Note: the PDK is modified. The flow below ran on ASAP7 with modified .lib files, in which the cells' delays, pin capacitances and power were randomly rescaled. The results are therefore not those of the original ASAP7. The other PDK files (.lef, .gds, wire RC) are unchanged.

==> config.mk <==
export PLATFORM = asap7
export DESIGN_NAME = crc_stream_engine
export DESIGN_NICKNAME = d
export VERILOG_FILES = /design/src/rtl/crc_pkg.sv /design/src/rtl/crc_byte_step.sv /design/src/rtl/crc_stream_engine.sv
export SDC_FILE = /design/constraint.sdc
export NUM_CORES = 1
export LEC_CHECK = 0
export ABC_AREA = 0
export BC_NLDM_LIB_FILES = /design/modified/asap7sc7p5t_AO_RVT_FF_nldm_211120.lib /design/modified/asap7sc7p5t_INVBUF_RVT_FF_nldm_220122.lib /design/modified/asap7sc7p5t_OA_RVT_FF_nldm_211120.lib /design/modified/asap7sc7p5t_SIMPLE_RVT_FF_nldm_211120.lib /design/modified/asap7sc7p5t_SEQ_RVT_FF_nldm_220123.lib
export BUFFER_PORTS_ARGS = -buffer_cell BUFx2_ASAP7_75t_R
export CORE_ASPECT_RATIO = 0.7
export CORE_MARGIN = 1
export CORE_UTILIZATION = 49
export CORNER = BC
export CTS_CLUSTER_SIZE = 25
export DETAILED_ROUTE_END_ITERATION = 10
export PLACE_DENSITY_LB_ADDON = 0.12
export REMOVE_ABC_BUFFERS = 1
export SLEW_MARGIN = 20
export SYNTH_ARGS = -nofsm -noshare
export SYNTH_HDL_FRONTEND = slang
export SYNTH_HIERARCHICAL = 1
export SYNTH_MINIMUM_KEEP_SIZE = 0
export SYNTH_SLANG_ARGS = --single-unit
==> constraint.sdc <==
# times in ps, capacitances in fF
create_clock -name clk -period 1969 [get_ports clk]
set_clock_uncertainty 5 [all_clocks]
set_input_delay 196.9 -clock clk [delete_from_list [all_inputs] [get_ports clk]]
set_output_delay 196.9 -clock clk [all_outputs]
set_load 0.5 [all_outputs]
==> src/rtl/crc_pkg.sv <==
// crc_pkg: shared types, CRC-32 defaults and the bit-reflection helper.
//   state_t  : engine FSM states (ACCUM collects message bytes, DONE holds a result)
//   reflect(): reverses the low w bits of a 32-bit value
package crc_pkg;
   typedef enum logic {ACCUM, DONE} state_t;
   localparam logic [31:0] CRC32_POLY   = 32'h04C11DB7;
   localparam logic [31:0] CRC32_INIT   = 32'hFFFFFFFF;
   localparam logic [31:0] CRC32_XOROUT = 32'hFFFFFFFF;
   function automatic logic [31:0] reflect(input logic [31:0] v, input int w);
      logic [31:0] r;
      int j;
      r = '0;
      for (int i = 0; i < 32; i++) begin
         j = w - 1 - i;
         r[i] = (i < w) ? v[j[4:0]] : 1'b0;
      end
      return r;
   endfunction
endpackage

==> src/rtl/crc_byte_step.sv <==
// crc_byte_step: combinational single-byte CRC update (MSB-first division).
//   crc_in  : CRC register before this byte
//   data    : message byte (bit-reversed first when REFIN=1)
//   en      : lane enable; when low the register passes through unchanged
//   crc_out : CRC register after this byte
module crc_byte_step #(
   parameter int          CRC_W = 32,
   parameter logic [31:0] POLY  = 32'h04C11DB7,
   parameter bit          REFIN = 1'b1
) (
   input  logic [CRC_W-1:0] crc_in,
   input  logic [7:0]       data,
   input  logic             en,
   output logic [CRC_W-1:0] crc_out
);
   localparam logic [CRC_W-1:0] P = POLY[CRC_W-1:0];
   logic [7:0]       b;
   logic [CRC_W-1:0] c;
   always_comb begin
      for (int i = 0; i < 8; i++) b[i] = REFIN ? data[7-i] : data[i];
      c = crc_in;
      // each message bit enters at the register MSB, highest bit first
      for (int i = 7; i >= 0; i--) c = {c[CRC_W-2:0], 1'b0} ^ ((c[CRC_W-1] ^ b[i]) ? P : '0);
      crc_out = en ? c : crc_in;
   end
endmodule

==> src/rtl/crc_stream_engine.sv <==
// crc_stream_engine: streaming CRC over byte-lane-masked beats with a held result.
//   s_valid/s_ready/s_data/s_keep/s_last : input beat handshake, lane 0 processed first
//   s_abort                              : drops the message in progress (ACCUM only)
//   m_valid/m_ready/m_crc/m_len          : finalised CRC and saturating byte count
module crc_stream_engine
   import crc_pkg::*;
#(
   parameter int          DATA_W = 32,
   parameter int          CRC_W  = 32,
   parameter logic [31:0] POLY   = CRC32_POLY,
   parameter logic [31:0] INIT   = CRC32_INIT,
   parameter logic [31:0] XOROUT = CRC32_XOROUT,
   parameter bit          REFIN  = 1'b1,
   parameter bit          REFOUT = 1'b1,
   parameter int          LEN_W  = 16
) (
   input  logic                clk,
   input  logic                rst_n,
   input  logic                s_valid,
   output logic                s_ready,
   input  logic [DATA_W-1:0]   s_data,
   input  logic [DATA_W/8-1:0] s_keep,
   input  logic                s_last,
   input  logic                s_abort,
   output logic                m_valid,
   input  logic                m_ready,
   output logic [CRC_W-1:0]    m_crc,
   output logic [LEN_W-1:0]    m_len
);
   localparam int NB = DATA_W / 8;
   localparam logic [CRC_W-1:0] INIT_C = INIT[CRC_W-1:0];
   state_t             state_q, state_d;
   logic [CRC_W-1:0]   crc_q, crc_d, m_crc_q, m_crc_d, fin;
   logic [LEN_W-1:0]   len_q, len_d, m_len_q, m_len_d, len_new;
   logic               m_valid_q, m_valid_d, abort_act, acc, fin_beat;
   logic [LEN_W:0]     pop, sum;
   logic [CRC_W-1:0]   chain [0:NB];
   assign chain[0] = crc_q;
   for (genvar g = 0; g < NB; g++) begin : g_lane
      crc_byte_step #(.CRC_W(CRC_W), .POLY(POLY), .REFIN(REFIN)) u_step (
         .crc_in (chain[g]),
         .data   (s_data[8*g +: 8]),
         .en     (s_keep[g]),
         .crc_out(chain[g+1])
      );
   end
   assign s_ready = (state_q == ACCUM) | m_ready;
   assign m_valid = m_valid_q;
   assign m_crc   = m_crc_q;
   assign m_len   = m_len_q;
   always_comb begin
      pop = '0;
      for (int i = 0; i < NB; i++) pop = pop + (LEN_W+1)'(s_keep[i]);
      sum       = {1'b0, len_q} + pop;
      len_new   = sum[LEN_W] ? '1 : sum[LEN_W-1:0];
      fin       = (REFOUT ? CRC_W'(reflect(32'(chain[NB]), CRC_W)) : chain[NB]) ^ XOROUT[CRC_W-1:0];
      abort_act = s_abort & (state_q == ACCUM);
      acc       = s_valid & s_ready & ~abort_act;
      fin_beat  = acc & s_last;
      // the working register is rewound at completion, so the next message
      // (possibly accepted in DONE) always starts from INIT and zero length
      crc_d     = (abort_act | fin_beat) ? INIT_C : acc ? chain[NB] : crc_q;
      len_d     = (abort_act | fin_beat) ? '0 : acc ? len_new : len_q;
      state_d   = fin_beat ? DONE : (state_q == DONE && m_ready) ? ACCUM : state_q;
      m_valid_d = fin_beat | (m_valid_q & ~m_ready);
      m_crc_d   = fin_beat ? fin : m_crc_q;
      m_len_d   = fin_beat ? len_new : m_len_q;
   end
   always_ff @(posedge clk or negedge rst_n) begin
      if (!rst_n) begin
         state_q   <= ACCUM;
         crc_q     <= INIT_C;
         len_q     <= '0;
         m_valid_q <= 1'b0;
         m_crc_q   <= '0;
         m_len_q   <= '0;
      end else begin
         state_q   <= state_d;
         crc_q     <= crc_d;
         len_q     <= len_d;
         m_valid_q <= m_valid_d;
         m_crc_q   <= m_crc_d;
         m_len_q   <= m_len_d;
      end
   end
endmodule

==> asap7_excerpts/config.mk <==
# Some lines of asap7/config.mk
# The design's config.mk overrides what is set with ?=.
export DONT_USE_CELLS          = *x1p*_ASAP7* *xp*_ASAP7*
export DONT_USE_CELLS          += SDF* ICG*
export PLACE_DENSITY ?= 0.60
export MIN_ROUTING_LAYER       ?= M2
export MIN_CLK_ROUTING_LAYER   ?= M4
export MAX_ROUTING_LAYER       ?= M7
==> asap7_excerpts/tech.lef <==
# Some lines of asap7/lef/asap7_tech_1x_201209.lef
LAYER M1
  TYPE ROUTING ;
  DIRECTION VERTICAL ;
  PITCH 0.036 ;
  WIDTH 0.018 ;
END M1
LAYER M2
  TYPE ROUTING ;
  DIRECTION HORIZONTAL ;
  WIDTH 0.018 ;
  PITCH 0.045 0.036 ;
END M2
LAYER M3
  TYPE ROUTING ;
  DIRECTION VERTICAL ;
  PITCH 0.036 ;
  WIDTH 0.018 ;
END M3
LAYER M4
  TYPE ROUTING ;
  DIRECTION HORIZONTAL ;
  PITCH 0.048 ;
  WIDTH 0.024 ;
END M4
LAYER M5
  TYPE ROUTING ;
  DIRECTION VERTICAL ;
  PITCH 0.048 ;
  WIDTH 0.024 ;
END M5
LAYER M6
  TYPE ROUTING ;
  DIRECTION HORIZONTAL ;
  PITCH 0.064 ;
  WIDTH 0.032 ;
END M6
LAYER M7
  TYPE ROUTING ;
  DIRECTION VERTICAL ;
  PITCH 0.064 ;
  WIDTH 0.032 ;
  TYPE ROUTING ;
  DIRECTION VERTICAL ;
END M7
# Some lines of asap7/lef/asap7sc7p5t_28_R_1x_220121a.lef
SITE asap7sc7p5t
  CLASS CORE ;
  SIZE 0.054 BY 0.270 ;
END asap7sc7p5t
==> asap7_excerpts/setRC.tcl <==
# Some lines of asap7/setRC.tcl
# Resistance in kohm and capacitance in fF, per um of wire. Final timing uses extracted values instead.
set_layer_rc -layer M2 -resistance 4.62311E-02 -capacitance 1.84542E-01
set_layer_rc -layer M3 -resistance 3.63251E-02 -capacitance 1.53955E-01
set_layer_rc -layer M4 -resistance 2.03083E-02 -capacitance 1.89434E-01
set_layer_rc -layer M5 -resistance 1.93005E-02 -capacitance 1.71593E-01
set_layer_rc -layer M6 -resistance 1.18619E-02 -capacitance 1.76146E-01
set_layer_rc -layer M7 -resistance 1.25311E-02 -capacitance 1.47030E-01
set_wire_rc -signal -resistance 3.23151E-02 -capacitance 1.73323E-01
set_wire_rc -clock -resistance 5.13971E-02 -capacitance 1.44549E-01
==> asap7_excerpts/modified/cells.lib <==
/* Modified .lib (not the original ASAP7 values) */
/* Excerpt of the modified library that the flow read. It holds, for a selection of cell families,
   the type with the most total area after synthesis of the first run. Some cells of the worst setup
   path after synthesis of the first run are included. Some of that path's arcs have their delay
   table, with only the index points near the path's slews and loads. Of an arc's conditions, only
   those that set its delay on the path are kept. Further tables are examples, with their first few
   index points only. All files have the units and conditions of the first. Everything else is left
   out. */
/* /design/modified/asap7sc7p5t_AO_RVT_FF_nldm_211120.lib (modified) */
library (asap7sc7p5t_AO_RVT_FF_nldm_211120) {
  delay_model : table_lookup;
  capacitive_load_unit (1,ff);
  leakage_power_unit : "1pW";
  time_unit : "1ps";
  voltage_unit : "1V";
  nom_voltage : 0.77;
  lu_table_template (delay_template_7x7_x1) {
    variable_1 : input_net_transition;
    variable_2 : total_output_net_capacitance;
  }
  power_lut_template (power_template_7x7_x1) {
    variable_1 : input_transition_time;
    variable_2 : total_output_net_capacitance;
  }
  cell (AO21x1_ASAP7_75t_R) {
    area : 0.08748;
    leakage_power () {
      value : 95.9577;
    }
    pin (Y) {
      direction : output;
      function : "(A1 * A2) + (B)";
      max_capacitance : 46.08;
      timing () {
        related_pin : "A2";
        timing_sense : positive_unate;
        timing_type : combinational;
        cell_fall (delay_template_7x7_x1) {
          index_1 ("5, 10, 20, 40");
          index_2 ("1.44, 2.88, 5.76");
          values ( \
            "14.5927, 18.1027, 24.5195", \
            "15.8631, 19.3619, 25.7862", \
            "18.3057, 21.8344, 28.2606", \
            "21.786, 25.3503, 31.917" \
          );
        }
      }
      internal_power () {
        related_pin : "B";
        when : "(!A1 * !A2)";
        rise_power (power_template_7x7_x1) {
          index_1 ("5, 10, 20");
          index_2 ("0.72, 1.44");
          values ( \
            "0.0859485, 0.0899919", \
            "0.0818216, 0.0851488", \
            "0.0794052, 0.0824212" \
          );
        }
      }
    }
    pin (A1) {
      direction : input;
      capacitance : 0.682009;
    }
    pin (A2) {
      direction : input;
      capacitance : 0.69759;
    }
    pin (B) {
      direction : input;
      capacitance : 0.697909;
    }
  }
}
/* /design/modified/asap7sc7p5t_INVBUF_RVT_FF_nldm_220122.lib (modified) */
library (asap7sc7p5t_INVBUF_RVT_FF_nldm_211120) {
  lu_table_template (delay_template_7x7_x1) {
    variable_1 : input_net_transition;
    variable_2 : total_output_net_capacitance;
  }
  cell (BUFx2_ASAP7_75t_R) {
    area : 0.0729;
    leakage_power () {
      value : 87.8484;
    }
    pin (Y) {
      direction : output;
      function : "A";
      max_capacitance : 92.16;
      timing () {
        related_pin : "A";
        timing_sense : positive_unate;
        timing_type : combinational;
        cell_rise (delay_template_7x7_x1) {
          index_1 ("5, 10, 20");
          index_2 ("1.44, 2.88, 5.76");
          values ( \
            "17.4529, 20.5983, 26.1758", \
            "19.55, 22.6874, 28.2683", \
            "23.2665, 26.3843, 31.951" \
          );
        }
      }
    }
    pin (A) {
      direction : input;
      capacitance : 0.438552;
    }
  }
  cell (INVx1_ASAP7_75t_R) {
    area : 0.04374;
    leakage_power () {
      value : 32.9424;
    }
    pin (Y) {
      direction : output;
      function : "!A";
      max_capacitance : 46.08;
      timing () {
        related_pin : "A";
        timing_sense : negative_unate;
        timing_type : combinational;
        cell_rise (delay_template_7x7_x1) {
          index_1 ("5, 10, 20");
          index_2 ("0.72, 1.44");
          values ( \
            "7.1558, 9.8767", \
            "9.19217, 12.1936", \
            "12.074, 16.0609" \
          );
        }
      }
    }
    pin (A) {
      direction : input;
      capacitance : 0.704227;
    }
  }
}
/* /design/modified/asap7sc7p5t_OA_RVT_FF_nldm_211120.lib (modified) */
library (asap7sc7p5t_OA_RVT_FF_nldm_211120) {
  lu_table_template (delay_template_7x7_x1) {
    variable_1 : input_net_transition;
    variable_2 : total_output_net_capacitance;
  }
  cell (OA21x2_ASAP7_75t_R) {
    area : 0.10206;
    pin (Y) {
      direction : output;
      function : "(A1 * B) + (A2 * B)";
      max_capacitance : 92.16;
      timing () {
        related_pin : "B";
        timing_sense : positive_unate;
        timing_type : combinational;
        when : "(A1 * !A2)";
        cell_rise (delay_template_7x7_x1) {
          index_1 ("10, 20");
          index_2 ("1.44, 2.88");
          values ( \
            "17.4815, 20.0818", \
            "19.3102, 21.9068" \
          );
        }
      }
    }
    pin (A1) {
      direction : input;
      capacitance : 0.60599;
    }
    pin (A2) {
      direction : input;
      capacitance : 0.63552;
    }
    pin (B) {
      direction : input;
      capacitance : 0.623595;
    }
  }
  cell (OA22x2_ASAP7_75t_R) {
    area : 0.1458;
    leakage_power () {
      value : 123.422;
    }
    pin (Y) {
      direction : output;
      function : "(A1 * B1) + (A1 * B2) + (A2 * B1) + (A2 * B2)";
      max_capacitance : 92.16;
    }
    pin (A1) {
      direction : input;
      capacitance : 0.598598;
    }
    pin (A2) {
      direction : input;
      capacitance : 0.636599;
    }
    pin (B1) {
      direction : input;
      capacitance : 0.551939;
    }
    pin (B2) {
      direction : input;
      capacitance : 0.605842;
    }
  }
}
/* /design/modified/asap7sc7p5t_SIMPLE_RVT_FF_nldm_211120.lib (modified) */
library (asap7sc7p5t_SIMPLE_RVT_FF_nldm_250407) {
  lu_table_template (delay_template_7x7) {
    variable_1 : input_net_transition;
    variable_2 : total_output_net_capacitance;
  }
  power_lut_template (power_template_7x7) {
    variable_1 : input_transition_time;
    variable_2 : total_output_net_capacitance;
  }
  cell (AND2x2_ASAP7_75t_R) {
    area : 0.08748;
    cell_leakage_power : 87.7339;
    leakage_power () {
      value : 87.7339;
    }
    pin (Y) {
      direction : output;
      function : "(A * B)";
      max_capacitance : 92.16;
      timing () {
        related_pin : "A";
        timing_sense : positive_unate;
        timing_type : combinational;
        cell_rise (delay_template_7x7) {
          index_1 ("5, 10");
          index_2 ("1.44, 2.88");
          values ( \
            "22.7227, 26.6135", \
            "24.2394, 28.1265" \
          );
        }
      }
    }
    pin (A) {
      direction : input;
      capacitance : 0.486353;
    }
    pin (B) {
      direction : input;
      capacitance : 0.496229;
    }
  }
  cell (FAx1_ASAP7_75t_R) {
    area : 0.20412;
    cell_leakage_power : 111.981;
    leakage_power () {
      value : 111.981;
    }
    pin (CON) {
      direction : output;
      function : "(!A * !B) + (!A * !CI) + (!B * !CI)";
      max_capacitance : 46.08;
      timing () {
        related_pin : "A";
        timing_sense : negative_unate;
        timing_type : combinational;
        cell_rise (delay_template_7x7) {
          index_1 ("5, 10, 20");
          index_2 ("0.72, 1.44");
          values ( \
            "19.2432, 24.4216", \
            "21.0985, 26.2944", \
            "24.4926, 29.6882" \
          );
        }
      }
    }
    pin (SN) {
      direction : output;
      function : "(A * B * !CI) + (A * !B * CI) + (!A * B * CI) + (!A * !B * !CI)";
      max_capacitance : 46.08;
    }
    pin (A) {
      direction : input;
      capacitance : 1.63462;
    }
    pin (B) {
      direction : input;
      capacitance : 1.79358;
    }
    pin (CI) {
      direction : input;
      capacitance : 1.32103;
    }
  }
  cell (NAND2x1_ASAP7_75t_R) {
    area : 0.08748;
    cell_leakage_power : 54.0369;
    leakage_power () {
      value : 54.0369;
    }
    pin (Y) {
      direction : output;
      function : "(!A) + (!B)";
      max_capacitance : 46.08;
      timing () {
        related_pin : "A";
        timing_sense : negative_unate;
        timing_type : combinational;
        cell_rise (delay_template_7x7) {
          index_1 ("5, 10, 20, 40");
          index_2 ("0.72, 1.44");
          values ( \
            "7.59984, 9.56206", \
            "9.2061, 11.18", \
            "12.0484, 14.3971", \
            "16.1626, 19.1811" \
          );
        }
      }
    }
    pin (A) {
      direction : input;
      capacitance : 0.938713;
    }
    pin (B) {
      direction : input;
      capacitance : 0.940078;
    }
  }
  cell (NOR2x1_ASAP7_75t_R) {
    area : 0.08748;
    cell_leakage_power : 44.038;
    leakage_power () {
      value : 44.038;
    }
    pin (Y) {
      direction : output;
      function : "(!A * !B)";
      max_capacitance : 46.08;
      timing () {
        related_pin : "A";
        timing_sense : negative_unate;
        timing_type : combinational;
        cell_rise (delay_template_7x7) {
          index_1 ("5, 10, 20");
          index_2 ("0.72, 1.44, 2.88");
          values ( \
            "11.5322, 14.743, 21.0228", \
            "13.6037, 16.9169, 23.2282", \
            "16.2724, 20.2227, 27.2355" \
          );
        }
      }
    }
    pin (A) {
      direction : input;
      capacitance : 1.13302;
    }
    pin (B) {
      direction : input;
      capacitance : 1.14836;
    }
  }
  cell (OR4x1_ASAP7_75t_R) {
    area : 0.10206;
    cell_leakage_power : 72.3875;
    leakage_power () {
      value : 72.3875;
    }
    pin (Y) {
      direction : output;
      function : "(A) + (B) + (C) + (D)";
      max_capacitance : 46.08;
      timing () {
        related_pin : "A";
        timing_sense : positive_unate;
        timing_type : combinational;
        cell_rise (delay_template_7x7) {
          index_1 ("5, 10, 20");
          index_2 ("0.72, 1.44, 2.88");
          values ( \
            "13.5933, 16.3999, 21.6636", \
            "15.5355, 18.3456, 23.6246", \
            "18.2128, 21.0789, 26.4029" \
          );
        }
      }
    }
    pin (A) {
      direction : input;
      capacitance : 0.558391;
    }
    pin (B) {
      direction : input;
      capacitance : 0.521598;
    }
    pin (C) {
      direction : input;
      capacitance : 0.520484;
    }
    pin (D) {
      direction : input;
      capacitance : 0.535877;
    }
  }
  cell (TIEHIx1_ASAP7_75t_R) {
    area : 0.04374;
    cell_leakage_power : 0.78701;
    leakage_power () {
      value : 0.78701;
    }
    pin (H) {
      direction : output;
      function : "1";
    }
  }
  cell (XNOR2x2_ASAP7_75t_R) {
    area : 0.16038;
    cell_leakage_power : 143.559;
    leakage_power () {
      value : 143.559;
    }
    pin (Y) {
      direction : output;
      function : "(A * B) + (!A * !B)";
      max_capacitance : 92.16;
      timing () {
        related_pin : "A";
        timing_sense : negative_unate;
        timing_type : combinational;
        when : "!B";
        cell_fall (delay_template_7x7) {
          index_1 ("40, 80");
          index_2 ("2.88, 5.76");
          values ( \
            "55.4859, 62.3954", \
            "62.7317, 69.662" \
          );
        }
      }
      timing () {
        related_pin : "B";
        timing_sense : non_unate;
        timing_type : combinational;
        cell_rise (delay_template_7x7) {
          index_1 ("10, 20, 40");
          index_2 ("2.88, 5.76, 11.52");
          values ( \
            "39.143, 45.772, 58.3871", \
            "43.4346, 50.0687, 62.6854", \
            "49.3091, 55.9467, 68.5642" \
          );
        }
      }
      internal_power () {
        related_pin : "B";
        rise_power (power_template_7x7) {
          index_1 ("5, 10");
          index_2 ("1.44, 2.88, 5.76");
          values ( \
            "0.948132, 0.963095, 0.975794", \
            "0.939075, 0.953142, 0.966618" \
          );
        }
      }
    }
    pin (A) {
      direction : input;
      capacitance : 1.26622;
    }
    pin (B) {
      direction : input;
      capacitance : 1.18678;
    }
  }
}
/* /design/modified/asap7sc7p5t_SEQ_RVT_FF_nldm_220123.lib (modified) */
library (asap7sc7p5t_SEQ_RVT_FF_nldm_220123) {
  lu_table_template (delay_template_7x7) {
    variable_1 : input_net_transition;
    variable_2 : total_output_net_capacitance;
  }
  power_lut_template (passive_power_template_7x1) {
    variable_1 : input_transition_time;
  }
  cell (DFFASRHQNx1_ASAP7_75t_R) {
    area : 0.37908;
    leakage_power () {
      value : 232.619;
    }
    pin (QN) {
      direction : output;
      function : "IQN";
      max_capacitance : 46.08;
      timing () {
        related_pin : "CLK";
        timing_sense : non_unate;
        timing_type : rising_edge;
        cell_rise (delay_template_7x7) {
          index_1 ("5, 10");
          index_2 ("0.72, 1.44");
          values ( \
            "42.4855, 46.5472", \
            "44.2279, 48.3011" \
          );
        }
      }
    }
    pin (CLK) {
      direction : input;
      capacitance : 0.4629;
      internal_power () {
        when : "(!D * !RESETN * !SETN * !QN)";
        rise_power (passive_power_template_7x1) {
          index_1 ("5, 10, 20");
          values ( \
            "0.2007, 0.197796, 0.194983" \
          );
        }
      }
    }
    pin (D) {
      direction : input;
      capacitance : 0.573555;
    }
    pin (RESETN) {
      direction : input;
      capacitance : 0.738676;
    }
    pin (SETN) {
      direction : input;
      capacitance : 1.0713;
    }
    ff (IQN,IQNN) {
      clear : "!SETN";
      clocked_on : "CLK";
      next_state : "!D";
      preset : "!RESETN";
    }
  }
}
The following results are with the modified .lib, not the original.
### Cells and area after synthesis of the first run, for the excerpt's cell types

Cells by type
* XNOR2x2: count 248, area of all instances 39.774 sq um
* DFFASRHQNx1: count 98, area of all instances 37.150 sq um
* AO21x1: count 141, area of all instances 12.335 sq um
* AND2x2: count 129, area of all instances 11.285 sq um
* OA22x2: count 32, area of all instances 4.666 sq um
* INVx1: count 105, area of all instances 4.593 sq um
* OA21x2: count 39, area of all instances 3.980 sq um
* BUFx2: count 50, area of all instances 3.645 sq um
* NAND2x1: count 41, area of all instances 3.587 sq um
* FAx1: count 3, area of all instances 0.612 sq um
* NOR2x1: count 7, area of all instances 0.612 sq um
* OR4x1: count 5, area of all instances 0.510 sq um
* TIEHIx1: count 1, area of all instances 0.044 sq um
* other types (24): count 135, area of all instances 19.625 sq um
* total: count 1034, area of all instances 142.417 sq um

### Worst setup path after synthesis of the first run, arc by arc

No wires, ideal clock.

* kind: input to register
* input arrival: 196.9 ps

Arc by arc
* XNOR2x2: arc B to Y, transitions rise to fall, input transition 0.0 ps, fanout 5, load capacitance 6.04 fF, arc delay 49.8 ps, arrival at the output 246.7 ps
* XNOR2x2: arc A to Y, transitions fall to rise, input transition 32.3 ps, fanout 8, load capacitance 9.41 fF, arc delay 60.2 ps, arrival at the output 307.0 ps
* XNOR2x2: arc B to Y, transitions rise to fall, input transition 52.4 ps, fanout 3, load capacitance 5.21 fF, arc delay 61.0 ps, arrival at the output 368.0 ps
* XNOR2x1: arc B to Y, transitions fall to fall, input transition 30.1 ps, fanout 1, load capacitance 0.70 fF, arc delay 31.8 ps, arrival at the output 399.9 ps
* AO21x1: arc A2 to Y, transitions fall to fall, input transition 19.0 ps, fanout 2, load capacitance 1.76 fF, arc delay 18.8 ps, arrival at the output 418.7 ps
* XNOR2x2: arc A to Y, transitions fall to rise, input transition 11.6 ps, fanout 5, load capacitance 6.09 fF, arc delay 47.3 ps, arrival at the output 466.0 ps
* XNOR2x2: arc B to Y, transitions rise to rise, input transition 36.3 ps, fanout 8, load capacitance 9.64 fF, arc delay 63.4 ps, arrival at the output 529.3 ps
* XNOR2x2: arc A to Y, transitions rise to fall, input transition 53.6 ps, fanout 3, load capacitance 4.41 fF, arc delay 61.6 ps, arrival at the output 590.9 ps
* XNOR2x1: arc B to Y, transitions fall to fall, input transition 27.1 ps, fanout 1, load capacitance 0.70 fF, arc delay 30.8 ps, arrival at the output 621.7 ps
* AO21x1: arc A2 to Y, transitions fall to fall, input transition 18.2 ps, fanout 2, load capacitance 1.76 fF, arc delay 18.6 ps, arrival at the output 640.4 ps
* XNOR2x2: arc A to Y, transitions fall to rise, input transition 11.6 ps, fanout 6, load capacitance 7.15 fF, arc delay 49.6 ps, arrival at the output 690.0 ps
* XNOR2x2: arc A to Y, transitions rise to fall, input transition 41.3 ps, fanout 3, load capacitance 5.21 fF, arc delay 61.3 ps, arrival at the output 751.3 ps
* XNOR2x1: arc B to Y, transitions fall to fall, input transition 30.1 ps, fanout 1, load capacitance 0.70 fF, arc delay 31.8 ps, arrival at the output 783.1 ps
* AO21x1: arc A2 to Y, transitions fall to fall, input transition 19.0 ps, fanout 2, load capacitance 1.76 fF, arc delay 18.8 ps, arrival at the output 802.0 ps
* XNOR2x2: arc A to Y, transitions fall to rise, input transition 11.6 ps, fanout 5, load capacitance 6.09 fF, arc delay 47.3 ps, arrival at the output 849.2 ps
* XNOR2x2: arc B to Y, transitions rise to rise, input transition 36.3 ps, fanout 8, load capacitance 9.64 fF, arc delay 63.4 ps, arrival at the output 912.6 ps
* XNOR2x2: arc A to Y, transitions rise to fall, input transition 53.6 ps, fanout 3, load capacitance 4.41 fF, arc delay 61.6 ps, arrival at the output 974.2 ps
* XOR2x2: arc A to Y, transitions fall to fall, input transition 27.1 ps, fanout 1, load capacitance 0.70 fF, arc delay 39.2 ps, arrival at the output 1013.4 ps
* AO21x1: arc A2 to Y, transitions fall to fall, input transition 11.6 ps, fanout 2, load capacitance 1.51 fF, arc delay 16.4 ps, arrival at the output 1029.8 ps
* NAND2x1: arc A to Y, transitions fall to rise, input transition 10.5 ps, fanout 1, load capacitance 0.62 fF, arc delay 9.1 ps, arrival at the output 1038.9 ps
* OA21x2: arc B to Y, transitions rise to rise, input transition 12.4 ps, fanout 1, load capacitance 0.57 fF, arc delay 16.4 ps, arrival at the output 1055.2 ps

* arrival time: 1055.2 ps
* data required time: 1947.1 ps
* setup slack: 891.9 ps

The following results are with the modified .lib, not the original.
==> reports/summary.log, run 1 <==
[run_status] outcome completed
[synthesis] area share of the largest cell type after synthesis 27.9%
[detailed_routing] detailed-router iteration count before antenna repair 3
[clocking] clock root buffer BUFx4_ASAP7_75t_R
[detailed_routing] DRC violation count after routing 0
[clocking] number of sinks driven by the clock tree 98
[setup_path] cell class contributing the biggest share of worst-path delay XOR/XNOR gates
[detailed_routing] routed via count divided by cell count 7.43
[cells_and_area] most frequent cells in the layout XNOR2x2_ASAP7_75t_R (248), AO21x1_ASAP7_75t_R (141), AND2x2_ASAP7_75t_R (129)
[cells_and_area] commonest non-fill, non-tap cell in the layout XNOR2x2_ASAP7_75t_R
[setup_path] FF-to-FF setup slack 915 ps
[setup_path] type of element launching the critical path primary input
[detailed_routing] Initial DRC Count 153
[clocking] Clock Path Buffers 2
[timing] final hold violations 0
[detailed_routing] number of vias in the routed layout 9608
[placed_design] number of instances in the placed design 1275
[floorplan] Starting Density 50.0%
[cells_and_area] # fillers 1580
[setup_path] Max FO, Critical Path 33
[synthesis] largest area contributor in the netlist XNOR2x2_ASAP7_75t_R
[clocking] latest clock arrival within the worst-skew pair 69 ps
[timing] post-route minimum period 1155 ps
[floorplan] top-level port count 92
[clocking] number of buffers added to fix hold violations after cts 0
[timing] maximum frequency from static timing analysis 866 MHz
[clocking] Num CTS Buffers 9
[clocking] Clock Pin Slew Worst Setup and Hold Paths 26 ps
[detailed_routing] DR WL M4 291 microns
[placed_design] quantity of I/O buffers inserted on ports 91
[floorplan] chip height 16.3 microns
[placed_design] routability congestion estimate 0.600
[setup_path] Data required, critical path 2015 ps
[synthesis] mean cell area of the mapped netlist 0.138 sq um
[setup_path] Worst path depth 21
[setup_path] CP max stage cell INVx1_ASAP7_75t_R
[worst_hold_path] Worst Hold Endpoint m_len[11]
[clocking] H-Tree Depth 3
[placed_design] HPWL after detailed placement 2.45 mm
[cells_and_area] Diodes inserted 0
[setup_path] reg-to-reg critical path endpoint crc_q[2]
[setup_path] Largest stage delay, worst path 125 ps
[setup_path] buffers plus inverters on the worst setup path 2
[grt] maximum number of pins on one net before global-route repair 99
[timing] count of endpoints failing setup in the final report 0
[clocking] TritonCTS clock tree done
[grt] global-route wire length before repair 4.80 mm
[setup_path] Worst EP arrival 1202 ps
[detailed_routing] Wirelength per Cell 2.47 microns
[grt] combined global-route utilization of all metal layers 10.7%
[clocking] Setup Fix Bufs, Post-CTS 0
[worst_hold_path] Worst Min Path Start m_len[11]
[grt] aggregate global routing overflow 0
[detailed_routing] routed length on M3 1.41 mm
[timing] max-slew violation total from the final report 0
[synthesis] leading post-synthesis cells by cell area XNOR2x2_ASAP7_75t_R (28%), DFFASRHQNx1_ASAP7_75t_R (26%), AO21x1_ASAP7_75t_R (8.7%)
[timing] worst max-slew margin expressed relative to the limit 25.2%
[timing] crit share post-route 58.7%
[floorplan] Row Count 52
[synthesis] library cells used by synthesis 37
[timing] setup repair after global routing missed its margin no
[worst_hold_path] number of instances on the worst hold path 1
[floorplan] die area 364 sq um
[timing] Worst Tran Pin Value 239 ps
[cells_and_area] number of standard cells in the layout, taps in and fillers out 1294
[cells_and_area] layout net count 1230
[setup_path] most frequent CP cell XNOR2x2_ASAP7_75t_R
[grt] number of global-route vias before repair 8275
[synthesis] post-synthesis sequential element count 98
[detailed_routing] DRT M2 WL 1.44 mm
[setup_path] sort of element at the end of the critical path register
[synthesis] sequential area share after synthesis 26.1%
[synthesis] synth warn 36
[detailed_routing] Antenna Nets Post-Route 0
[flow_run] Max Cap Viol 0
[floorplan] die boundary width 22.4 microns
[setup_path] cell depth of the worst flop-to-flop path 21
[clocking] number of gates given a new drive strength after cts 0
[detailed_routing] DRT Wirelength 3.19 mm
[worst_hold_path] Hold/Removal Path Class reg -> reg
[synthesis] synthesized cell area 142 sq um
[cells_and_area] fraction of final layout cells with drive strength greater than 1 52.7%
[setup_path] source of the worst register-to-register timing path crc_q[31]
[detailed_routing] highest metal layer with signal wires M5
[synthesis] cell count after synthesis 1034
[floorplan] floorplan core area 285 sq um
[cells_and_area] Layout area overhead 8.78%
[timing] Sum Neg Setup Slack 0 ps
[setup_path] type of the setup path with the least slack in -> reg
[setup_path] Critical Path, Cell by Cell BUFx2 > INVx1 > AND2x2 > AO21x1 > XNOR2x2 > XNOR2x2 > XNOR2x2 > XNOR2x1 > AO21x1 > XNOR2x2 > XNOR2x2 > XNOR2x2 > XNOR2x1 > AO21x1 > XNOR2x2 > XNOR2x2 > XNOR2x2 > XNOR2x2 > AO21x1 > NAND2x1 > OA21x2
-- cells in the mapped netlist --
| library cell | n |
|---|---|
| XNOR2x2_ASAP7_75t_R | 248 |
| NOR2x2_ASAP7_75t_R | 1 |
| AO21x1_ASAP7_75t_R | 141 |
| OAI21x1_ASAP7_75t_R | 7 |
| OR2x6_ASAP7_75t_R | 1 |
| AO22x2_ASAP7_75t_R | 4 |
| BUFx3_ASAP7_75t_R | 2 |
| OA31x2_ASAP7_75t_R | 2 |
| FAx1_ASAP7_75t_R | 3 |
| AND2x2_ASAP7_75t_R | 129 |
| NOR3x1_ASAP7_75t_R | 2 |
| BUFx6f_ASAP7_75t_R | 3 |
| OA211x2_ASAP7_75t_R | 1 |
| OR5x1_ASAP7_75t_R | 1 |
| NAND2x1_ASAP7_75t_R | 41 |
| AND3x1_ASAP7_75t_R | 1 |
| OR4x2_ASAP7_75t_R | 3 |
| NOR2x1_ASAP7_75t_R | 7 |
| AND5x1_ASAP7_75t_R | 1 |
| AOI22x1_ASAP7_75t_R | 9 |
| OR2x2_ASAP7_75t_R | 4 |
| OA22x2_ASAP7_75t_R | 32 |
| XOR2x2_ASAP7_75t_R | 45 |
| OR3x1_ASAP7_75t_R | 5 |
| XNOR2x1_ASAP7_75t_R | 15 |
| BUFx2_ASAP7_75t_R | 50 |
| OA21x2_ASAP7_75t_R | 39 |
| DFFASRHQNx1_ASAP7_75t_R | 98 |
| AOI21x1_ASAP7_75t_R | 6 |
| OR3x2_ASAP7_75t_R | 2 |
| OR4x1_ASAP7_75t_R | 5 |
| AO22x1_ASAP7_75t_R | 8 |
| MAJx2_ASAP7_75t_R | 1 |
| OAI22x1_ASAP7_75t_R | 10 |
| BUFx12f_ASAP7_75t_R | 1 |
| TIEHIx1_ASAP7_75t_R | 1 |
| INVx1_ASAP7_75t_R | 105 |
-- sequential cells by signal, summed over array words and instances, names as in the netlist --
register  cells
crc_q        32
len_q        16
m_crc        32
m_len        16
m_valid       1
state_q       1
-- logic make-up (layout without fill, tap and decap cells) --
family                   Yosys count  after routing  share of synthesized area [%]
AO/OA/AOI/OAI                    259            259                           19.3
XOR/XNOR                         308            308                           34.8
adder cells (fa/ha/maj)            4              4                          0.522
buffers and inverters            161            220                           6.40
flip-flops                        98             98                           26.1
other                              1             98                         0.0307
AND/OR/NAND/NOR                  203            203                           12.8
-- layout make-up --
| type | count | area (sq um) | area share [%] |
|---|---|---|---|
| multi-input cells | 774 | 96.1 | 62.0 |
| flip-flops and latches | 98 | 37.1 | 24.0 |
| inverters | 105 | 4.59 | 2.96 |
| clock buffers | 12 | 1.31 | 0.847 |
| clock inverters | 4 | 0.277 | 0.179 |
| tie cells | 98 | 4.29 | 2.77 |
| repair buffers | 99 | 8.16 | 5.27 |
| well taps | 104 | 3.03 | 1.96 |
-- worst register-to-register path: stages (launching register included) --
cell,delay (ps)
DFFASRHQNx1_ASAP7_75t_R,49
INVx1_ASAP7_75t_R,25
XNOR2x2_ASAP7_75t_R,65
XNOR2x2_ASAP7_75t_R,68
XNOR2x2_ASAP7_75t_R,68
XNOR2x1_ASAP7_75t_R,37
AO21x1_ASAP7_75t_R,20
XNOR2x2_ASAP7_75t_R,50
XNOR2x2_ASAP7_75t_R,72
XNOR2x2_ASAP7_75t_R,71
XNOR2x1_ASAP7_75t_R,34
AO21x1_ASAP7_75t_R,19
XNOR2x2_ASAP7_75t_R,54
XNOR2x2_ASAP7_75t_R,65
XNOR2x2_ASAP7_75t_R,42
AO21x1_ASAP7_75t_R,18
XNOR2x2_ASAP7_75t_R,53
XNOR2x2_ASAP7_75t_R,65
XNOR2x2_ASAP7_75t_R,70
XOR2x2_ASAP7_75t_R,53
AO21x1_ASAP7_75t_R,17
OA22x2_ASAP7_75t_R,19
-- worst max-delay path by stage --
| stage | startpoint | endpoint |
|---|---|---|
| finish | s_keep[0] | m_crc[18] |
| global route | s_keep[0] | m_crc[18] |
| CTS | s_keep[0] | m_crc[18] |
| detailed placement | s_keep[0] | m_crc[21] |
| global placement | s_keep[0] | m_crc[21] |
| floorplan | s_data[0] | m_crc[26] |
-- through the flow --
stage / setup slack (ps) / hold slack (ps) / cell area [sq um] / utilization, %
final: 814 / 38.2 / 155 / 54.3
after global routing: 783 / 39.7 / 155 / 54.3
after CTS: 820 / 38.7 / 154 / 54.0
after detailed placement: 749 / 38.1 / 152 / 53.5
after global placement: 761 / 38.1 / 152 / 53.4
after floorplan: 888 / 36.7 / 142 / -
-- layer usage --
layer / GRT usage (%) / up-vias
M5: 1.28 / 0
M7: 0 / -
M3: 19.0 / 527
M4: 2.95 / 60
M6: 0 / 0
M2: 29.0 / 5542
M1: - / 3479
Power of run 1 is not shown: default switching activity piles up to over one toggle a cycle in this logic, so the estimate is an artifact.
==> run 2: changes to the inputs <==
--- a/config.mk
+++ b/config.mk
@@ -5,7 +5,7 @@
 export SDC_FILE = /design/constraint.sdc
 export NUM_CORES = 1
 export LEC_CHECK = 0
-export ABC_AREA = 0
+export ABC_AREA = 1
 export BC_NLDM_LIB_FILES = /design/modified/asap7sc7p5t_AO_RVT_FF_nldm_211120.lib /design/modified/asap7sc7p5t_INVBUF_RVT_FF_nldm_220122.lib /design/modified/asap7sc7p5t_OA_RVT_FF_nldm_211120.lib /design/modified/asap7sc7p5t_SIMPLE_RVT_FF_nldm_211120.lib /design/modified/asap7sc7p5t_SEQ_RVT_FF_nldm_220123.lib
 export BUFFER_PORTS_ARGS = -buffer_cell BUFx2_ASAP7_75t_R
 export CORE_ASPECT_RATIO = 0.7
==> constraint.sdc (replaced) <==
# times in ps, capacitances in fF
create_clock -name clk -period 1120 [get_ports clk]
set_clock_uncertainty 5 [all_clocks]
set_input_delay 112 -clock clk [delete_from_list [all_inputs] [get_ports clk]]
set_output_delay 112 -clock clk [all_outputs]
set_load 0.5 [all_outputs]
The following results are with the modified .lib, not the original.
==> reports/summary.log, run 2 <==
[floorplan] die area 519 sq um
[setup_path] sort of element at the end of the critical path register
[floorplan] Row Count 63
[floorplan] floorplan core area 421 sq um
[cells_and_area] multi-input logic area 159 sq um
[cells_and_area] area taken by flip-flops and latches 37.1 sq um
[timing] count of endpoints failing setup in the final report 0
[synthesis] dominant combinational cell family by area after synthesis simple AND/OR/NAND/NOR gates
[cells_and_area] commonest non-fill, non-tap cell in the layout NAND2x1_ASAP7_75t_R
[synthesis] post-synthesis adder-cell area fraction 0.290%
[cells_and_area] Layout area overhead 5.93%
[clocking] number of buffers added to fix hold violations after cts 0
[setup_path] source of the worst register-to-register timing path crc_q[27]
[cells_and_area] fraction of final layout cells with drive strength greater than 1 20.2%
[worst_hold_path] Hold/Removal Path Class reg -> reg
[synthesis] top cells by instance count after synthesis NAND2x1_ASAP7_75t_R (684), INVx1_ASAP7_75t_R (192), AO21x1_ASAP7_75t_R (143)
[detailed_routing] DRT Wirelength 5.28 mm
[synthesis] area fraction in compound gates after synthesis 21.9%
[detailed_routing] Initial DRC Count 292
[synthesis] leading post-synthesis cells by cell area NAND2x1_ASAP7_75t_R (28%), DFFASRHQNx1_ASAP7_75t_R (18%), NAND2x2_ASAP7_75t_R (8.2%)
[timing] setup repair after global routing missed its margin no
[clocking] Clock Path Buffers 2
[clocking] clock root buffer BUFx8_ASAP7_75t_R
[timing] Final Hold Slack 39.2 ps
[setup_path] Worst EP arrival 869 ps
[setup_path] most frequent CP cell NAND2x1_ASAP7_75t_R
[clocking] H-Tree Depth 3
[detailed_routing] Wirelength per Cell 2.46 microns
[cells_and_area] number of standard cells in the layout, taps in and fillers out 2149
[setup_path] type of element launching the critical path register
[placed_design] routability congestion estimate 0.622
[grt] aggregate global routing overflow 0
[clocking] Clock Pin Slew Worst Setup and Hold Paths 18 ps
[detailed_routing] DRC violation count after routing 0
[synthesis] cell count after synthesis 1870
[floorplan] Starting Density 50.1%
[worst_hold_path] Worst Min Path Start m_len[8]
[floorplan] chip height 19.4 microns
[cells_and_area] # fillers 2346
[clocking] latest clock arrival within the worst-skew pair 59 ps
[synthesis] synth warn 36
[setup_path] Data required, critical path 1159 ps
[grt] number of global-route vias before repair 13800
[timing] post-route minimum period 830 ps
[detailed_routing] detailed-router iteration count before antenna repair 6
[flow_run] Max Cap Viol 0
[cells_and_area] most frequent cells in the layout NAND2x1_ASAP7_75t_R (684), INVx1_ASAP7_75t_R (192), AO21x1_ASAP7_75t_R (143)
[timing] Worst Tran Pin Value 244 ps
[grt] maximum number of pins on one net before global-route repair 63
[clocking] TritonCTS clock tree done
[run_status] outcome completed
[clocking] number of sinks driven by the clock tree 98
[synthesis] mean cell area of the mapped netlist 0.113 sq um
[timing] Sum Neg Setup Slack 0 ps
[clocking] number of gates given a new drive strength after cts 0
[setup_path] Largest stage delay, worst path 91 ps
[placed_design] number of instances in the placed design 2133
[grt] global-route wire length before repair 7.88 mm
[synthesis] share of synthesized cell area in and, or, nand and nor gates 46.7%
[timing] worst max-slew margin expressed relative to the limit 23.9%
[cells_and_area] layout net count 2063
[setup_path] Max FO, Critical Path 11
[setup_path] FF-to-FF setup slack 290 ps
[synthesis] Primary FF master, synth DFFASRHQNx1_ASAP7_75t_R
[synthesis] cell with the most instances after synthesis NAND2x1_ASAP7_75t_R
[detailed_routing] Antenna Nets Post-Route 0
[floorplan] top-level port count 92
[timing] max-slew violation total from the final report 0
[grt] combined global-route utilization of all metal layers 12.3%
[synthesis] synthesized cell area 211 sq um
[setup_path] CP max stage cell XOR2x2_ASAP7_75t_R
[clocking] Setup Fix Bufs, Post-CTS 0
[cells_and_area] Diodes inserted 0
[placed_design] quantity of I/O buffers inserted on ports 91
[synthesis] area share of the largest cell type after synthesis 28.4%
[detailed_routing] routed via count divided by cell count 7.30
[synthesis] largest area contributor in the netlist NAND2x1_ASAP7_75t_R
[setup_path] type of the setup path with the least slack reg -> reg
[placed_design] HPWL after detailed placement 4.38 mm
[setup_path] worst setup path startpoint crc_q[27]
[synthesis] share of async-settable or async-resettable flops after synthesis 100%
[timing] maximum frequency from static timing analysis 1200 MHz
[detailed_routing] number of vias in the routed layout 15700
[timing] final hold violations 0
[synthesis] post-synthesis xor/xnor area fraction 6.35%
[clocking] Num CTS Buffers 9
[floorplan] die boundary width 26.8 microns
[synthesis] library cells used by synthesis 31
[timing] crit share post-route 74.1%
[synthesis] post-synthesis sequential element count 98
[synthesis] sequential area share after synthesis 17.6%
## run 2: cell types whose count changed after synthesis, moves of 87 or more
cell,change
XNOR2x2_ASAP7_75t_R,-232
NAND2x1_ASAP7_75t_R,+643
AND2x2_ASAP7_75t_R,-112
NOR2x1_ASAP7_75t_R,+94
INVx1_ASAP7_75t_R,+87
AOI21x1_ASAP7_75t_R,+136
NAND2x2_ASAP7_75t_R,+119
## run 2: through the flow
step                area, sq um  utilization [%]  setup WS, ps
CTS                         223             53.1           299
global placement            221             52.5           256
global route                223             53.1           259
finish                      223             53.1           290
detailed placement          221             52.5           248
floorplan                   210                -           352
## run 2: kinds of logic after synthesis
| logic type | after synthesis |
|---|---|
| other | 1 |
| buffers and inverters | 271 |
| XOR/XNOR | 81 |
| flip-flops | 98 |
| AO/OA/AOI/OAI | 425 |
| adder cells (fa/ha/maj) | 3 |
| AND/OR/NAND/NOR | 991 |
## run 2: per-layer routing
metal  up-vias  global-route usage [%]  routed length, microns
M7           -                       0                       0
M6           0                       0                       0
M5           2                    1.45                      82
M4         100                    3.40                     543
M3         902                    23.2                    2370
M2        8661                    31.7                    2280
M1        6025                       -                       -
## run 2: layout make-up
| cell class | instances | share of cell area, % |
|---|---|---|
| flip-flops and latches | 98 | 16.6 |
| multi-input cells | 1500 | 71.0 |
| tie cells | 98 | 1.92 |
| inverters | 209 | 4.22 |
| repair buffers | 102 | 3.43 |
| well taps | 126 | 1.65 |
| clock buffers | 13 | 1.01 |
| clock inverters | 3 | 0.0979 |
## run 2: final timing paths
| check | to | cells past startpoint |
|---|---|---|
| setup reg to reg | m_crc[16] | 29 |
| max in group asynchronous | crc_q[14] | 2 |
| hold / removal | m_len[8] | 1 |
| setup / recovery | m_crc[16] | 29 |
| min in group asynchronous | m_crc[21] | 1 |
| hold reg to reg | m_len[8] | 1 |
## run 2: worst max-delay path: cells and delay by family (launching register included)
kind	cells	cell delay (ps)
AO/OA/AOI/OAI	6	101
AND/OR/NAND/NOR	14	221
buffers and inverters	3	74
flip-flops	1	47
XOR/XNOR	6	351
Power of run 2 is left out for the same reason.
==> run 3: changes to the inputs <==
--- a/config.mk
+++ b/config.mk
@@ -5,7 +5,7 @@
 export SDC_FILE = /design/constraint.sdc
 export NUM_CORES = 1
 export LEC_CHECK = 0
-export ABC_AREA = 1
+export ABC_AREA = 0
 export BC_NLDM_LIB_FILES = /design/modified/asap7sc7p5t_AO_RVT_FF_nldm_211120.lib /design/modified/asap7sc7p5t_INVBUF_RVT_FF_nldm_220122.lib /design/modified/asap7sc7p5t_OA_RVT_FF_nldm_211120.lib /design/modified/asap7sc7p5t_SIMPLE_RVT_FF_nldm_211120.lib /design/modified/asap7sc7p5t_SEQ_RVT_FF_nldm_220123.lib
 export BUFFER_PORTS_ARGS = -buffer_cell BUFx2_ASAP7_75t_R
 export CORE_ASPECT_RATIO = 0.7
==> constraint.sdc (replaced) <==
# times in ps, capacitances in fF
create_clock -name clk -period 820 [get_ports clk]
set_clock_uncertainty 5 [all_clocks]
set_input_delay 82 -clock clk [delete_from_list [all_inputs] [get_ports clk]]
set_output_delay 82 -clock clk [all_outputs]
set_load 0.5 [all_outputs]
The following results are with the modified .lib, not the original.
==> reports/summary.log, run 3 (synthesized netlist as in run 1, its figures left out) <==
[run_status] outcome finished with violations
[run_status] violations in the final reports negative setup slack
[setup_path] capturing instance or port of the critical path m_crc[23]
[worst_hold_path] Hold/Removal Path Class in -> reg
[grt] aggregate global routing overflow 0
[grt] highest-utilization routing layer at the global route stage M2
[timing] max-slew violation total from the final report 0
[flow_run] Max Cap Viol 0
[setup_path] reg-to-reg critical path endpoint m_crc[23]
[setup_path] Max FO, Critical Path 4
[detailed_routing] Wirelength per Cell 2.41 microns
[cells_and_area] most frequent cells in the layout XNOR2x2_ASAP7_75t_R (248), AO21x1_ASAP7_75t_R (141), AND2x2_ASAP7_75t_R (129)
[detailed_routing] number of vias in the routed layout 10200
[timing] setup repair after global routing missed its margin yes
[timing] post-route worst setup slack -62.6 ps
[timing] worst max-slew margin expressed relative to the limit 6.35%
[floorplan] top-level port count 92
[setup_path] FF-to-FF setup slack -63 ps
[grt] M4 global-route usage 3.27%
[timing] final hold violations 0
[timing] Worst Tran Pin Value 300 ps
[timing] crit share post-route 108%
[floorplan] chip height 16.3 microns
[grt] maximum number of pins on one net before global-route repair 99
[detailed_routing] DRC violation count after routing 0
[grt] M3 usage in global routing 19.3%
[grt] combined global-route utilization of all metal layers 11.3%
[clocking] clock root buffer BUFx4_ASAP7_75t_R
[detailed_routing] Antenna Nets Post-Route 0
[clocking] TritonCTS clock tree done
[placed_design] quantity of I/O buffers inserted on ports 91
[setup_path] worst setup path startpoint crc_q[31]
[clocking] Clock Pin Slew Worst Setup and Hold Paths 29 ps
[placed_design] HPWL after detailed placement 2.75 mm
[setup_path] Data required, critical path 867 ps
[clocking] H-Tree Depth 3
[floorplan] Starting Density 50.0%
[setup_path] type of element launching the critical path register
[detailed_routing] detailed-router iteration count before antenna repair 3
[floorplan] die boundary width 22.4 microns
[clocking] latest clock arrival within the worst-skew pair 68 ps
[grt] global-route wire length before repair 5.07 mm
[floorplan] die area 364 sq um
[detailed_routing] DRT Wirelength 3.40 mm
[cells_and_area] Diodes inserted 0
[detailed_routing] routed via count divided by cell count 7.20
[cells_and_area] fraction of final layout cells with drive strength greater than 1 57.3%
[cells_and_area] # fillers 1599
[cells_and_area] layout net count 1350
[setup_path] type of the setup path with the least slack reg -> reg
[cells_and_area] commonest non-fill, non-tap cell in the layout XNOR2x2_ASAP7_75t_R
[floorplan] Row Count 52
[placed_design] routability congestion estimate 0.614
[floorplan] floorplan core area 285 sq um
[timing] Sum Neg Setup Slack -2025 ps
[setup_path] sort of element at the end of the critical path register
[setup_path] source of the worst register-to-register timing path crc_q[31]
[cells_and_area] Layout area overhead 16.6%
[clocking] number of sinks driven by the clock tree 98
[setup_path] Worst EP arrival 930 ps
[timing] maximum frequency from static timing analysis 1130 MHz
[detailed_routing] Initial DRC Count 201
[clocking] Num CTS Buffers 9
[timing] Final Hold Slack 18.6 ps
[grt] number of global-route vias before repair 8638
[setup_path] cell depth of the worst flop-to-flop path 22
[clocking] Clock Path Buffers 2
[timing] post-route minimum period 883 ps
[grt] M2 track demand over resource in global routing 31.8%
[timing] count of endpoints failing setup in the final report 54
[run 3: changes by cell type in the layout (fill, tap and decap cells not counted), moves of 105 or more]
cell and change:
NAND2x1_ASAP7_75t_R -643, XNOR2x2_ASAP7_75t_R +232, AOI21x1_ASAP7_75t_R -136, NAND2x2_ASAP7_75t_R -119
AND2x2_ASAP7_75t_R +112, BUFx3_ASAP7_75t_R +105
[run 3: repair_timing]
item / CTS / global route
pin swaps: 40 / 27
gates resized for setup: 10 / 1
hold buffers: 0 / 0
setup endpoints to repair: 52 / 55
setup buffers: 8 / 6
[run 3: final cells by class]
| type | count | area, sq um | area share [%] |
|---|---|---|---|
| clock buffers | 12 | 1.44 | 0.869 |
| clock inverters | 4 | 0.365 | 0.219 |
| inverters | 105 | 4.65 | 2.80 |
| multi-input cells | 774 | 96.1 | 57.9 |
| flip-flops and latches | 98 | 37.1 | 22.4 |
| well taps | 104 | 3.03 | 1.83 |
| tie cells | 98 | 4.29 | 2.58 |
| repair buffers | 219 | 19.0 | 11.5 |
[run 3: worst min-delay path by stage]
stage,startpoint,to,slack (ps),cells after the start
2_1_floorplan,m_valid,m_valid,37,1
3_3_place_gp,m_len[5],m_len[5],38,1
3_5_place_dp,m_valid,m_valid,38,1
4_1_cts,m_ready,m_valid,16,2
5_1_grt,m_ready,m_valid,14,2
6_report,m_ready,m_valid,19,2
[run 3: layer usage]
metal | share of wire (%) | vias to the layer above | wire length (microns)
M6 | 0 | 0 | 0
M7 | 0 | - | 0
M5 | 1.5 | 0 | 52
M1 | - | 3715 | -
M3 | 42 | 663 | 1410
M2 | 45 | 5747 | 1550
M4 | 12 | 61 | 392
[run 3: metrics by stage]
| step | util, % | cell area (sq um) | std cells | setup WS, ps |
|---|---|---|---|---|
| after global placement | 56.8 | 162 | 1383 | -92.3 |
| final | 58.3 | 166 | 1414 | -62.6 |
| after CTS | 57.9 | 165 | 1407 | -55.1 |
| after global routing | 58.3 | 166 | 1414 | -76.6 |
| after floorplan | - | 142 | 1075 | -146 |
| after detailed placement | 56.9 | 162 | 1384 | -93.3 |
[run 3: critical path: stages, from the launching register on]
cell and delay (ps):
DFFASRHQNx1_ASAP7_75t_R 53, INVx2_ASAP7_75t_R 14, XNOR2x2_ASAP7_75t_R 49, XNOR2x2_ASAP7_75t_R 47, XNOR2x2_ASAP7_75t_R 48, XNOR2x2_ASAP7_75t_R 36
AO21x1_ASAP7_75t_R 17, XNOR2x2_ASAP7_75t_R 53, XNOR2x2_ASAP7_75t_R 42, XNOR2x2_ASAP7_75t_R 43, AO21x1_ASAP7_75t_R 17, XNOR2x2_ASAP7_75t_R 37
XNOR2x2_ASAP7_75t_R 51, XNOR2x2_ASAP7_75t_R 41, XNOR2x2_ASAP7_75t_R 42, AO21x1_ASAP7_75t_R 18, XNOR2x2_ASAP7_75t_R 45, XNOR2x2_ASAP7_75t_R 55
XOR2x2_ASAP7_75t_R 56, XNOR2x2_ASAP7_75t_R 45, AO21x1_ASAP7_75t_R 17, NAND2x1_ASAP7_75t_R 10, OA21x2_ASAP7_75t_R 18
Power of run 3 is left out for the same reason.
